===== config.mk =====
export PLATFORM = asap7
export DESIGN_NAME = xbar_aw_route_tracker
export DESIGN_NICKNAME = d
export VERILOG_FILES = /design/src/rtl/xbar_aw_route_tracker.sv
export SDC_FILE = /design/constraint.sdc
export NUM_CORES = 1
export LEC_CHECK = 0
export ABC_AREA = 0
export BUFFER_PORTS_ARGS = -buffer_cell BUFx2_ASAP7_75t_R
export CORE_ASPECT_RATIO = 0.75
export CORE_UTILIZATION = 41
export CORNER = WC
export CTS_CLUSTER_DIAMETER = 5
export CTS_CLUSTER_SIZE = 20
export DETAILED_ROUTE_END_ITERATION = 12
export GPL_TIMING_DRIVEN = 0
export HOLD_SLACK_MARGIN = 5.0
export PLACE_DENSITY = 0.59
export REMOVE_ABC_BUFFERS = 1
export SLEW_MARGIN = 15
export SYNTH_ARGS = -nofsm -noshare
export SYNTH_HDL_FRONTEND = slang
export SYNTH_SLANG_ARGS = --single-unit

===== constraint.sdc =====
# times in ps, capacitances in fF
create_clock -name clk_i -period 2020 [get_ports clk_i]
set_input_delay 101 -clock clk_i [delete_from_list [all_inputs] [get_ports clk_i]]
set_output_delay 101 -clock clk_i [all_outputs]
set_load 2 [all_outputs]

===== src/rtl/xbar_aw_route_tracker.sv =====
// Per-master AW routing stage: decodes the destination, holds one AW in a register slot and
// tracks outstanding writes per ID so same-ID writes never split across destinations.
module xbar_aw_route_tracker #(
    parameter int unsigned       NUM_SLV     = 4,
    parameter int unsigned       ADDR_W      = 32,
    parameter int unsigned       ID_W        = 4,
    parameter int unsigned       MAX_TRANS   = 8,
    parameter logic [ADDR_W-1:0] BASE_ADDR   = 32'h2000_0000,
    parameter logic [ADDR_W-1:0] REGION_SIZE = 32'h1000_0000,
    localparam int unsigned      SEL_W       = $clog2(NUM_SLV + 1),
    localparam int unsigned      CNT_W       = $clog2(MAX_TRANS + 1)
) (
    input  logic              clk_i,
    input  logic              rst_i,
    input  logic              slv_aw_valid_i,
    output logic              slv_aw_ready_o,
    input  logic [ADDR_W-1:0] slv_aw_addr_i,
    input  logic [ID_W-1:0]   slv_aw_id_i,
    output logic              mst_aw_valid_o,
    input  logic              mst_aw_ready_i,
    output logic [ADDR_W-1:0] mst_aw_addr_o,
    output logic [ID_W-1:0]   mst_aw_id_o,
    output logic [SEL_W-1:0]  mst_aw_sel_o,
    output logic              mst_aw_decerr_o,
    input  logic              b_valid_i,
    input  logic              b_ready_i,
    input  logic [ID_W-1:0]   b_id_i,
    output logic [CNT_W-1:0]  outstanding_o,
    output logic              b_orphan_o
);

    localparam int unsigned      EXT_W        = ADDR_W + 1;
    localparam int unsigned      NUM_IDS      = 2 ** ID_W;
    localparam int unsigned      REGION_SHIFT = $clog2(REGION_SIZE);
    localparam logic [EXT_W-1:0] BaseExt      = {1'b0, BASE_ADDR};
    localparam logic [EXT_W-1:0] EndExt       = BaseExt + EXT_W'(NUM_SLV) * {1'b0, REGION_SIZE};
    localparam logic [SEL_W-1:0] ErrSel       = SEL_W'(NUM_SLV);
    localparam logic [CNT_W-1:0] MaxCnt       = CNT_W'(MAX_TRANS);

    // Address decode, one bit wider than the address so the region end cannot wrap.
    logic [EXT_W-1:0] addr_ext;
    logic [EXT_W-1:0] offset;
    logic             hit;
    logic [SEL_W-1:0] dec_sel;

    always_comb begin
        addr_ext = {1'b0, slv_aw_addr_i};
        hit      = (addr_ext >= BaseExt) && (addr_ext < EndExt);
        offset   = addr_ext - BaseExt;
        dec_sel  = hit ? SEL_W'(offset >> REGION_SHIFT) : ErrSel;
    end

    logic              slot_valid_q;
    logic [ADDR_W-1:0] slot_addr_q;
    logic [ID_W-1:0]   slot_id_q;
    logic [SEL_W-1:0]  slot_sel_q;
    logic              slot_decerr_q;

    logic [CNT_W-1:0]  id_cnt_q  [NUM_IDS];
    logic [CNT_W-1:0]  id_cnt_d  [NUM_IDS];
    logic [SEL_W-1:0]  id_dest_q [NUM_IDS];
    logic [SEL_W-1:0]  id_dest_d [NUM_IDS];
    logic [CNT_W-1:0]  total_q;
    logic [CNT_W-1:0]  total_d;
    logic              orphan_q;
    logic              orphan_d;

    logic              slot_free;
    logic [CNT_W-1:0]  cur_cnt;
    logic              id_ok;
    logic              aw_ready;
    logic              accept;
    logic              b_fire;
    logic              retire;
    logic [NUM_IDS-1:0] inc_vec;
    logic [NUM_IDS-1:0] dec_vec;

    always_comb begin
        slot_free = !slot_valid_q || mst_aw_ready_i;
        cur_cnt   = id_cnt_q[slv_aw_id_i];
        id_ok     = (cur_cnt == '0) ||
                    ((id_dest_q[slv_aw_id_i] == dec_sel) && (cur_cnt < MaxCnt));
        // Gated by reset so every output reads 0 while reset is held.
        aw_ready  = !rst_i && slot_free && (total_q < MaxCnt) && id_ok;
        accept    = slv_aw_valid_i && aw_ready;
        b_fire    = b_valid_i && b_ready_i;
        retire    = b_fire && (id_cnt_q[b_id_i] != '0);
        orphan_d  = b_fire && !retire;
        inc_vec   = NUM_IDS'(accept) << slv_aw_id_i;
        dec_vec   = NUM_IDS'(retire) << b_id_i;
    end

    // Same-ID accept and retire cancel; the destination still follows the new accept.
    always_comb begin
        id_cnt_d  = id_cnt_q;
        id_dest_d = id_dest_q;
        for (int i = 0; i < NUM_IDS; i++) begin
            if (inc_vec[i] && !dec_vec[i] && (id_cnt_q[i] != MaxCnt)) begin
                id_cnt_d[i] = id_cnt_q[i] + 1'b1;
            end else if (dec_vec[i] && !inc_vec[i]) begin
                id_cnt_d[i] = id_cnt_q[i] - 1'b1;
            end
            if (inc_vec[i]) begin
                id_dest_d[i] = dec_sel;
            end
        end
    end

    always_comb begin
        total_d = total_q;
        if (accept && !retire && (total_q != MaxCnt)) begin
            total_d = total_q + 1'b1;
        end else if (retire && !accept && (total_q != '0)) begin
            total_d = total_q - 1'b1;
        end
    end

    always_ff @(posedge clk_i or posedge rst_i) begin
        if (rst_i) begin
            slot_valid_q  <= 1'b0;
            slot_addr_q   <= '0;
            slot_id_q     <= '0;
            slot_sel_q    <= '0;
            slot_decerr_q <= 1'b0;
            total_q       <= '0;
            orphan_q      <= 1'b0;
            for (int i = 0; i < NUM_IDS; i++) begin
                id_cnt_q[i]  <= '0;
                id_dest_q[i] <= '0;
            end
        end else begin
            if (slot_free) begin
                slot_valid_q <= accept;
                if (accept) begin
                    slot_addr_q   <= slv_aw_addr_i;
                    slot_id_q     <= slv_aw_id_i;
                    slot_sel_q    <= dec_sel;
                    slot_decerr_q <= !hit;
                end
            end
            total_q   <= total_d;
            orphan_q  <= orphan_d;
            id_cnt_q  <= id_cnt_d;
            id_dest_q <= id_dest_d;
        end
    end

    assign slv_aw_ready_o  = aw_ready;
    assign mst_aw_valid_o  = slot_valid_q;
    assign mst_aw_addr_o   = slot_addr_q;
    assign mst_aw_id_o     = slot_id_q;
    assign mst_aw_sel_o    = slot_sel_q;
    assign mst_aw_decerr_o = slot_decerr_q;
    assign outstanding_o   = total_q;
    assign b_orphan_o      = orphan_q;

endmodule

; ---- Word level (Yosys, flattened, before mapping)
; Index checks and enable logic that the tools add are counted.
[op_classes]
addsub = 35
n_lt_le_gt_ge = 6
n_eq_ne = 18
n_shift = 2
muxes = 44
bitwise = 2
n_reduce_logical = 121
[op_table]
columns = operator, n
row1 = $mux W4, 38
row2 = $add A4 B1 Y4 const B, 17
row3 = $ne A4 B4 Y1 const B, 17
row4 = $sub A4 B1 Y4 const B, 17
row5 = $logic_and A1 B1 Y1, 61
row6 = $logic_not A1 Y1, 37
row7 = $reduce_bool A2 Y1, 17
row8 = $bmux W4 S4, 2
row9 = $ge A32 B30 Y1 const B, 1
row10 = $lt A32 B31 Y1 const B, 1
row11 = $shl A1 B4 Y16, 2
row12 = $sub A31 B30 Y31 const B, 1
row13 = $bmux W3 S4, 1
row14 = $ge A5 B5 Y1 const B, 2
row15 = $not A4 Y5, 2
row16 = $mux W3, 3
row17 = $lt A4 B4 Y1 const B, 2
row18 = $reduce_bool A4 Y1, 2
row19 = $logic_not A4 Y1, 1
row20 = $eq A3 B3 Y1, 1
row21 = $logic_or A1 B1 Y1, 2
row22 = $reduce_and A2 Y1, 1
[totals]
ff_bits = 158
output_inout_bits = 47
elab_cells = 267

; ---- Depth between registers and ports, before layout
; Gate-level depths: netlist (run 1).
[depth]
word_depth = 14
mapped_depth = 19
depth_no_buf = 14

; ---- Worst setup path before layout (run 1)
; No wires, ideal clock.
[synth_timing]
path_type = input-to-reg
start = input rst_i
end = register id_cnt_q[9] (netlist name)
setup_time_ps = 11.2
arrival_time_ps = 1533.3
required_ps = 2008.8
path_slack_ps = 475.6
path_stages = 14
n_path_buf = 4
path_cell_list = INVx1 > OA211x2 > OA211x2 > BUFx3 > NAND2x1 > BUFx3 > BUFx3 > OR4x1 > FAx1 > INVx1 > OR5x1 > OA21x2 > OA211x2 > BUFx2
[synth_between]
elab_chain_cells = 9
[synth_rtl]
columns = item, line
row1 = start: declaration, 14  ; input logic rst_i,
row2 = $logic_not A1 Y1 (no source line) (*), n/a
row3 = $logic_and A1 B1 Y1 (*) (3 in series), 84  ; aw_ready = !rst_i && slot_free && (total_q < MaxCnt) && id_ok;
row4 = $logic_and A1 B1 Y1 (*), 85  ; accept = slv_aw_valid_i && aw_ready;
row5 = $shl A1 B4 Y16 (*), 89  ; inc_vec = NUM_IDS'(accept) << slv_aw_id_i;
row6 = $logic_and A1 B1 Y1 or $logic_not A1 Y1 (tied branches), "98, 100"
row7 = $logic_and A1 B1 Y1 (on tied branches), "98, 100"
row8 = $mux W4 or $reduce_bool A2 Y1 (tied branches), n/a
row9 = end signal: assignment, 143  ; id_cnt_q <= id_cnt_d;
row10 = end: declaration, 59  ; logic [CNT_W-1:0] id_cnt_q [NUM_IDS];
; Mark *: on every way between the ends. The rest lies on a longest branch, timed or not.
; A chain may end at the register's enable or synchronous reset.

; ---- Worst setup path in the final report (run 1)
[layout_timing]
start = input slv_aw_id_i[1]
end = register total_q[3] (netlist: outstanding_o[3])
[layout_between]
elab_chain_cells = 13
[layout_rtl]
columns = item, line
row1 = start: declaration, 18  ; input logic [ID_W-1:0] slv_aw_id_i,
row2 = $not A4 Y5 (implied by the code) (*), "80, 82"
row3 = $bmux W4 S4 or $bmux W3 S4 (tied branches), "80, 82"
row4 = $mux W4 (implied by the code) or $mux W3 (tied branches) (2 in series), "80, 82"
row5 = $lt A4 B4 Y1 or $eq A3 B3 Y1 (tied branches), 82  ; ((id_dest_q[slv_aw_id_i] == dec_sel) && (cur_cnt < MaxCnt));
row6 = $logic_and A1 B1 Y1, 82
row7 = $logic_or A1 B1 Y1 (*), 81  ; id_ok = (cur_cnt == '0) ||
row8 = $logic_and A1 B1 Y1 (*), 84
row9 = $logic_and A1 B1 Y1 (*), 85
row10 = $logic_not A1 Y1, 113  ; end else if (retire && !accept && (total_q != '0)) begin
row11 = $logic_and A1 B1 Y1 (2 in series), 113
row12 = $reduce_bool A2 Y1 (no source line), n/a
row13 = end signal: assignment, 141  ; total_q <= total_d;
row14 = end: declaration, 63  ; logic [CNT_W-1:0] total_q;
; Mark *: on every way between the ends. The rest lies on a longest branch, timed or not. The select of a mux whose other input is x is not followed.

==> flow_summary.yaml, run 1 <==
status:
  status: "finished clean"
yosys:
  synth.most_common_cell: "DFFASRHQNx1"
  avgSynthCellArea_um2: 0.138
  yosysWarnings: 1
  ys_types: 43
  synthTopCellsByCount: "157 x DFFASRHQNx1, 125 x INVx1, 88 x OA21x2, 84 x NAND2x1, 78 x AO21x1"
  synth-seq-cells: 157
  synth-async-reset-ratio: 1.00
  netlist.area_leader.share: 0.392
  syn_inst: 1104
  netlist_area_um2: 152
  synth_top_cells_by_area: "DFFASRHQNx1 39%, OA21x2 5.9%, XNOR2x2 4.9%"
  yosysTopAreaCell: "DFFASRHQNx1"
  synth_ff_type: "DFFASRHQNx1"
  synth.yosys.seq_area_share: 0.392
sta:
  setup_tns_ps: 0
  fmax_ghz: 0.924
  fin_worst_skew_ps: 10.6
  rsz0062_at_grt: "false"
  timing.hold.ws_ps: 16.9
  hold_violations: 0
  fin_ws_ps: 938
  slew_headroom: 0.223
  slew_viol_final: 0
  period_share: 0.536
  setup_violations: 0
  worst_pin_slew_ps: 249
  min_period_ps: 1082
critical_path:
  path_cells: "BUFx2, INVx1, OA211x2, OAI21x1, AO33x2, XNOR2x1, AO32x2, BUFx10, BUFx12, NAND2x1, BUFx4f, BUFx4f, BUFx4f, NOR2x1, FAx1, INVx1, FAx1, INVx1, AND5x1, AO221x1"
  r2r-start: "id_cnt_q[32]"
  cp-start-kind: "primary input"
  critical_path.top_delay_family: "buffers and inverters"
  cp.arrival_ps: 1153
  reg2reg_setup_slack_ps: 1044
  critPathCaptureType: "register"
  path_depth: 20
  setup.worst_path.start: "slv_aw_id_i[1]"
  r2r_cells: 18
  critical_path_class: "primary input to register"
  critPathMaxStageDelay_ps: 140
  crit_required_ps: 2091
  rr_endpoint: "outstanding_o[3]"
  cp_slowest_cell: "INVx1"
  path_buf_inv: 9
  worstPathMaxFanout: 22
  cp-endpoint: "outstanding_o[3]"
routing:
  wl_m2_mm: 1.53
  drt_iter0_markers: 361
  drt_pass1_iterations: 4
  avgRoutedWirePerCell_um: 2.51
  drc_errors: 0
  drtAntennaViolNets: 0
  drt-total-wl_mm: 3.63
  dr_wl_m4_um: 381
  route.m3.wl_mm: 1.59
  via_per_inst: 7.80
  vias: 11301
floorplan:
  io_pins: 93
  die_height_um: 18.7
  initial_core_util: 0.416
  core_area_um2: 366
  rows: 61
  dieWidth_um: 24.2
  die_area_um2: 453
grt:
  grt_overflow: 0
  grt_pass1_vias: 9976
  grt_util_all_layers: 0.0973
  grt_max_degree: 64
  grt_pass1_wl_mm: 5.51
cts:
  clkTransAtPathRegs_ps: 24
  cts_root_buf: "BUFx8"
  post-cts-setup-buffers: 0
  numCtsBuffers: 17
  htree_levels: 4
  clock-sinks: 157
  cts_tree: "done"
  clockBufferDepth: 2
  clock_latency_ps: 117
cells_and_area:
  layout.nets: 1374
  area_growth_pct: 15.5
  design_area_um2: 176
  final-seq-area_um2: 59.5
  post-route-util: 0.480
  multiInputGateArea_um2: 80.1
  fillers: 1811
  antenna_cells: 0
  drive_above_1_share: 0.304
place:
  post_dp_cell_area_um2: 167
  pre_cts_ws_ps: 848
  portBuffers: 92
  globalplace.congestion: 0.572
  dpl.hpwl_mm: 2.55
power:
  peakVddDrop_uv: 760
  leakage_nw: 1890
  power_density_nw_per_um2: 1520
flow_run:
  maxCapViolations: 0
hold_path:
  holdPathStages: 2
  hp-class: "primary input to register"
power by group:
group	leakage [nW]	switching (mW)	internal (mW)	total, mW
sequential	415	0.0155	0.0831	0.0989
clock	148	0.0345	0.0517	0.0864
combinational	1330	0.0390	0.0417	0.0820
total	1890	0.0890	0.177	0.267
state kept, by name, summed over array words and instances, names as in the netlist:
register        count
id_cnt_q           64
id_dest_q          48
mst_aw_addr_o      32
mst_aw_id_o         4
outstanding_o       4
mst_aw_sel_o        3
b_orphan_o          1
mst_aw_valid_o      1
metrics by stage:
step | cells | power [mW]
6_report | 1448 | 0.267
2_1_floorplan | 1178 | 0.162
4_1_cts | 1448 | 0.269
3_3_place_gp | 1392 | 0.180
3_5_place_dp | 1414 | 0.182
5_1_grt | 1448 | 0.277
worst register-to-register path: cells and delay by family (launching register included):
family,cells,stage delay [ps]
adders and majority gates,2,72
and+or+nand+nor,5,209
AOI/OAI and AO/OA,4,247
buffers and inverters,7,286
DFF,1,127
how the worst min path moves through the flow:
stage	slack [ps]	to	startpoint
floorplan	78	id_dest_q[24]	id_dest_q[24]
global placement	82	id_dest_q[24]	id_dest_q[24]
detailed placement	82	id_dest_q[24]	id_dest_q[24]
CTS	14	mst_aw_addr_o[17]	slv_aw_addr_i[17]
global route	10	mst_aw_addr_o[4]	slv_aw_addr_i[4]
finish	17	mst_aw_addr_o[20]	slv_aw_addr_i[20]
metal layers:
layer	part of all wire	global-route usage
M4	0.11	0.0334
M2	0.42	0.253
M3	0.44	0.171
M6	0	0
M7	0	0
M5	0.035	0.0250
layout by cell type (no fill, tap or decap), types with 7 or more instances in the layout:
cell type,Yosys,final
AND2x2,43,43
AND3x1,57,57
AND4x1,32,32
AND5x1,23,23
AO21x1,78,78
AO221x1,7,7
AO32x1,9,7
AOI211x1,13,13
AOI21x1,11,11
AOI22x1,8,8
BUFx16f,0,24
BUFx2,54,94
DFFASRHQNx1,157,157
FAx1,15,15
INVx1,125,124
NAND2x1,84,84
NOR2x1,34,34
OA211x2,31,31
OA21x2,88,88
OA31x2,7,7
OAI21x1,24,24
OR2x2,20,20
OR3x1,45,45
OR4x1,18,18
OR5x1,8,8
TIEHIx1,1,157
XNOR2x1,9,9
XNOR2x2,46,46
kinds of logic (layout without fill, tap and decap cells):
logic type / after synthesis / count (layout) / share of synthesized area
buffers and inverters: 210 / 276 / 0.0814
other: 1 / 157 / 0.000288
AO/OA/AOI/OAI: 289 / 289 / 0.214
adder cells (fa/ha/maj): 15 / 15 / 0.0201
flip-flops: 157 / 157 / 0.392
XOR/XNOR: 60 / 60 / 0.0642
AND/OR/NAND/NOR: 372 / 372 / 0.228
timing repair:
action | CTS | global route
hold buffers | 2 | 0
gates resized for setup | 0 | 0
endpoints found under the hold margin | 8 | 0
area by class of cell:
class                      instances  area share
multi-input combinational        736       0.456
sequential                       157       0.339
timing repair buffer             116      0.0663
tie                              157      0.0391
clock buffer                      21      0.0338
inverter                         128      0.0324
tap                              122      0.0203
clock inverter                    11      0.0126
(Power assumes the default switching activity.)
==> run 2, diff against run 1 <==
--- a/config.mk
+++ b/config.mk
@@ -5,7 +5,7 @@
 export SDC_FILE = /design/constraint.sdc
 export NUM_CORES = 1
 export LEC_CHECK = 0
-export ABC_AREA = 0
+export ABC_AREA = 1
 export BUFFER_PORTS_ARGS = -buffer_cell BUFx2_ASAP7_75t_R
 export CORE_ASPECT_RATIO = 0.75
 export CORE_UTILIZATION = 41
@@ -15,7 +15,7 @@
 export DETAILED_ROUTE_END_ITERATION = 12
 export GPL_TIMING_DRIVEN = 0
 export HOLD_SLACK_MARGIN = 5.0
-export PLACE_DENSITY = 0.59
+export PLACE_DENSITY = 0.61
 export REMOVE_ABC_BUFFERS = 1
 export SLEW_MARGIN = 15
 export SYNTH_ARGS = -nofsm -noshare
==> constraint.sdc (replaced) <==
# times in ps, capacitances in fF
create_clock -name clk_i -period 995 [get_ports clk_i]
set_input_delay 49.75 -clock clk_i [delete_from_list [all_inputs] [get_ports clk_i]]
set_output_delay 49.75 -clock clk_i [all_outputs]
set_load 2 [all_outputs]
==> run 2 against run 1 <==
  * Critical path depth up 6
  * Worst setup slack worse by 900 ps
  * Die area down 3.4%
  * Clock skew down 1.5 ps
  * First-iteration DRC count down 36%
  * Critical path type unchanged
  * Wire length down 16%
  * Register-to-register slack worse by 1000 ps
  * Global-route usage down 1.1 points
==> flow_summary.yaml, run 2 <==
yosys:
  netlist.area_leader.share: 0.407
  ys_types: 41
  syn_inst: 1091
  synth-seq-cells: 157
  avgSynthCellArea_um2: 0.134
  synth_top_cells_by_area: "DFFASRHQNx1 41%, AO21x1 8.0%, NOR2x1 5.7%"
  yosysWarnings: 1
  synth_ff_type: "DFFASRHQNx1"
  yosysTopAreaCell: "DFFASRHQNx1"
  synth.yosys.seq_area_share: 0.407
  synth-async-reset-ratio: 1.00
  netlist_area_um2: 146
  synth.most_common_cell: "INVx1"
  synthTopCellsByCount: "169 x INVx1, 157 x DFFASRHQNx1, 133 x AO21x1, 96 x NOR2x1, 95 x NAND2x1"
cells_and_area:
  area_growth_pct: 19.9
  final-seq-area_um2: 59.5
  design_area_um2: 175
  multiInputGateArea_um2: 74.7
  fillers: 1851
  largest_register: "id_cnt_q"
  layout.cells.most_common: "INVx1"
  finalNonFillerCells: 1527
  final_cell_mix: "166 x INVx1, 157 x DFFASRHQNx1, 157 x TIEHIx1"
  largest_reg_flops: 64
  antenna_cells: 0
  drive_above_1_share: 0.257
  layout.nets: 1455
grt:
  grt_util_all_layers: 0.0860
  grt_overflow: 0
  grt_max_degree: 43
  grt_pass1_vias: 9324
  grt_pass1_wl_mm: 4.81
critical_path:
  cp-start-kind: "primary input"
  cp_slowest_cell: "NOR2x2"
  crit_required_ps: 1065
  critical_path_class: "primary input to register"
  r2r_cells: 26
  critPathMaxStageDelay_ps: 67
  cp.arrival_ps: 1032
  critPathCaptureType: "register"
  worstPathMaxFanout: 25
hold_path:
  hp-class: "primary input to register"
  holdPathStages: 4
floorplan:
  io_pins: 93
  dieWidth_um: 23.8
  initial_core_util: 0.415
  rows: 60
  core_area_um2: 353
  die_area_um2: 437
  die_height_um: 18.4
cts:
  clockBufferDepth: 2
  htree_levels: 4
  cts_root_buf: "BUFx8"
  clock_latency_ps: 114
  cts_tree: "done"
  clkTransAtPathRegs_ps: 19
  numCtsBuffers: 17
  clock-sinks: 157
routing:
  via_per_inst: 6.78
  vias: 10352
  drt-total-wl_mm: 3.05
  drt_pass1_iterations: 4
  avgRoutedWirePerCell_um: 2.00
  drc_errors: 0
  drt_iter0_markers: 230
  drtAntennaViolNets: 0
power:
  leakage_nw: 1800
  power_density_nw_per_um2: 3840
  peakVddDrop_uv: 2840
  total_power_uw: 673
sta:
  rsz0062_at_grt: "false"
  worst_pin_slew_ps: 198
  fmax_ghz: 1.04
  setup_violations: 0
  setup_tns_ps: 0
  slew_headroom: 0.382
  min_period_ps: 962
  slew_viol_final: 0
  period_share: 0.967
  fin_worst_skew_ps: 9.07
  fin_ws_ps: 33.2
  hold_violations: 0
place:
  post_dp_cell_area_um2: 163
  globalplace.congestion: 0.562
  dpl.hpwl_mm: 2.25
  pre_cts_ws_ps: -204
  dp.cells: 1430
  portBuffers: 92
flow_run:
  maxCapViolations: 0
status:
  status: "finished clean"
-- run 2: cells by family (layout without fill, tap and decap cells) --
kind of cell / Yosys count / in the layout / synth area share
xor gates and xnor gates: 42 / 42 / 0.0464
other: 1 / 157 / 0.000299
AOI/OAI and AO/OA: 286 / 286 / 0.207
DFF: 157 / 157 / 0.407
buffers and inverters: 224 / 384 / 0.0818
adders and majority gates: 18 / 18 / 0.0236
and+or+nand+nor: 363 / 363 / 0.234
-- run 2: layout make-up --
class,instances,share of cell area
Sequential cell,157,0.339
Multi-Input combinational cell,709,0.426
Clock inverter,7,0.00357
Clock buffer,25,0.0376
Timing Repair Buffer,173,0.0872
Tie cell,157,0.0391
Inverter,179,0.0472
Tap cell,120,0.0199
-- run 2: through the flow --
step	util	hold WS (ps)
floorplan	-	67.5
global placement	0.452	84.2
detailed placement	0.463	74.2
CTS	0.493	6.18
global route	0.498	5.08
finish	0.498	10.2
-- run 2: timing repair --
action                     4_1_cts  5_1_grt
hold buffers                    39        2
gates resized for setup          6        5
hold endpoints to repair        65        2
setup endpoints to repair       26       10
setup buffers                    6       18
pin swaps                        3        3
-- run 2: per-layer routing --
| layer | GRT usage | vias up | routed length [µm] |
|---|---|---|---|
| M1 | - | 3914 | - |
| M3 | 0.154 | 547 | 1360 |
| M2 | 0.223 | 5791 | 1300 |
| M7 | 0 | - | 0 |
| M5 | 0.0251 | 0 | 119 |
| M4 | 0.0237 | 100 | 269 |
| M6 | 0 | 0 | 0 |
-- run 2: worst max-delay path: cells and delay by family --
kind | cells | cell delay (ps)
buffers and inverters | 10 | 399
XOR/XNOR | 1 | 48
AND/OR/NAND/NOR | 9 | 318
AO/OA/AOI/OAI | 5 | 148
adder cells (fa/ha/maj) | 1 | 37
-- run 2: report_power, final --
group / switching [mW] / leakage (nW) / total [mW] / internal [mW]
registers: 0.0372 / 379 / 0.246 / 0.208
logic: 0.122 / 1270 / 0.252 / 0.128
clock network: 0.0638 / 151 / 0.176 / 0.112
-- run 2: path summary, 6_finish.rpt --
path	startpoint	end	slack [ps]
worst max-delay path	slv_aw_id_i[0]	id_cnt_q[42]	33
worst min-delay path	slv_aw_addr_i[25]	mst_aw_addr_o[25]	10
worst max register to register	id_dest_q[47]	id_cnt_q[42]	36
worst min register to register	id_cnt_q[11]	id_cnt_q[11]	84
max in group asynchronous	rst_i	mst_aw_addr_o[28]	818
min in group asynchronous	rst_i	mst_aw_id_o[3]	26
==> run 3, diff against run 2 <==
--- a/config.mk
+++ b/config.mk
@@ -7,7 +7,7 @@
 export LEC_CHECK = 0
 export ABC_AREA = 1
 export BUFFER_PORTS_ARGS = -buffer_cell BUFx2_ASAP7_75t_R
-export CORE_ASPECT_RATIO = 0.75
+export CORE_ASPECT_RATIO = 0.6
 export CORE_UTILIZATION = 41
 export CORNER = WC
 export CTS_CLUSTER_DIAMETER = 5
==> run 3 against run 2 <==
  * Worst setup slack improved by 14 ps
  * Sequential share of layout area grew 0.21 points
  * Sequential power about the same
  * First-iteration DRC count decreased by 8.3%
  * Fmax is 1.4% higher
  * Global-route usage up 0.20 points
==> flow_summary.yaml, run 3 (synthesis gave the netlist of run 2 again) <==
critical_path:
  critical_path_class: "primary input to register"
  rr_endpoint: "id_cnt_q[50]"
  critPathCaptureType: "register"
  worstPathMaxFanout: 42
  cp-start-kind: "primary input"
  cp.arrival_ps: 1018
  reg2reg_setup_slack_ps: 47
  crit_required_ps: 1065
  r2r-start: "id_dest_q[46]"
  r2r_cells: 24
  setup.worst_path.start: "slv_aw_id_i[1]"
routing:
  vias: 10569
  via_per_inst: 7.00
  drt_iter0_markers: 211
  wl_m2_mm: 1.42
  drt_pass1_iterations: 4
  dr_wl_m4_um: 286
  avgRoutedWirePerCell_um: 2.09
  drc_errors: 0
  drt-total-wl_mm: 3.16
  drtAntennaViolNets: 0
  route.m3.wl_mm: 1.34
sta:
  setup_violations: 0
  slew_viol_final: 0
  slew_headroom: 0.276
  hold_violations: 0
  min_period_ps: 948
  worst_pin_slew_ps: 232
  fin_worst_skew_ps: 12.3
  fmax_ghz: 1.05
  period_share: 0.953
  rsz0062_at_grt: "false"
power:
  intPower_uw: 436
  p_clk_frac: 0.251
  leakage_nw: 1770
  total_power_uw: 665
  peakVddDrop_uv: 1360
  p_comb_frac: 0.378
  swShare: 0.342
  power_density_nw_per_um2: 3810
  switchingPower_uw: 227
  pwr-share-seq: 0.371
grt:
  grt_max_degree: 43
  grt_pass1_vias: 9298
  grt_overflow: 0
  grt_pass1_wl_mm: 4.92
  grt_util_all_layers: 0.0881
cells_and_area:
  fillers: 1847
  final_cell_mix: "166 x INVx1, 157 x DFFASRHQNx1, 157 x TIEHIx1"
  final-seq-area_um2: 59.5
  antenna_cells: 0
  drive_above_1_share: 0.254
  area_growth_pct: 19.2
  layout.cells.most_common: "INVx1"
  largest_reg_flops: 64
  post-route-util: 0.500
  multiInputGateArea_um2: 74.8
  largest_register: "id_cnt_q"
  layout.nets: 1452
floorplan:
  die_area_um2: 439
  die_height_um: 16.6
  core_area_um2: 349
  io_pins: 93
  dieWidth_um: 26.4
  initial_core_util: 0.420
  rows: 53
cts:
  cts_tree: "done"
  clock_latency_ps: 118
  numCtsBuffers: 17
  clock-sinks: 157
  cts_root_buf: "BUFx8"
  htree_levels: 4
  clockBufferDepth: 2
  clkTransAtPathRegs_ps: 20
place:
  globalplace.congestion: 0.571
  dpl.hpwl_mm: 2.34
  portBuffers: 92
hold_path:
  hp-class: "primary input to register"
  hp-start: "slv_aw_addr_i[2]"
  holdPathStages: 4
  min_to: "mst_aw_addr_o[2]"
flow_run:
  maxCapViolations: 0
status:
  status: "finished clean"
## run 3: per-layer routing
metal,vias to the layer above,global-route usage,part of all wire
M6,0,0,0
M5,0,0.0223,0.034
M2,5943,0.239,0.45
M4,101,0.0249,0.091
M3,616,0.150,0.43
M1,3909,-,-
M7,-,0,0
## run 3: worst max path at each step
stage / end / slack (ps) / depth (start not counted)
after global placement: id_cnt_q[10] / -1102 / 15
after global routing: id_cnt_q[17] / 14 / 23
after CTS: id_cnt_q[7] / 15 / 26
after detailed placement: id_cnt_q[7] / -147 / 24
final: id_cnt_q[50] / 47 / 25
after floorplan: id_cnt_q[10] / -656 / 14
## run 3: per-stage QoR
stage / setup slack, ps / instances / hold WS (ps) / instance area, µm² / TNS (ps)
floorplan: -656 / 1202 / 67.5 / 149 / -73318
global placement: -1102 / 1400 / 84.3 / 159 / -153516
detailed placement: -147 / 1417 / 81.1 / 163 / -1510
CTS: 14.5 / 1498 / 5.36 / 173 / 0
global route: 14.5 / 1510 / 5.30 / 174 / 0
finish: 46.7 / 1510 / 9.87 / 174 / 0
## run 3: layout make-up
type | count | area share
inverters | 179 | 0.0472
tie cells | 157 | 0.0394
well taps | 106 | 0.0177
repair buffers | 169 | 0.0854
flip-flops and latches | 157 | 0.341
clock inverters | 12 | 0.00736
clock buffers | 20 | 0.0324
multi-input cells | 710 | 0.429
## run 3: repair_timing
item,CTS,global route
hold endpoints to repair,54,5
setup buffers,5,6
hold buffers,44,5
setup endpoints to repair,5,8
resized for setup,2,3
cloned,0,1
pin swaps,1,3
## run 3: critical path, cell delays in order
cell	delay (ps)
BUFx2	47
INVx4	100
OAI21x1	44
NOR2x1	37
OAI21x1	26
INVx1	24
NOR2x1	22
OAI21x1	25
NAND2x1	20
NAND3x1	29
AOI21x1	31
BUFx4f	45
BUFx4f	41
NAND2x2	22
BUFx6f	46
BUFx12	47
NOR2x2	30
AND3x4	60
NAND2x2	42
NOR2x2	41
FAx1	38
INVx1	29
NAND2x1	23
OA21x2	37
XNOR2x1	31
## run 3: power by group through the flow
stage	registers [mW]	clock network [mW]	logic, mW
detailed placement	0.248	0	0.249
floorplan	0.244	0	0.198
finish	0.246	0.167	0.252
global placement	0.250	0	0.243
global route	0.250	0.174	0.265
CTS	0.246	0.169	0.252
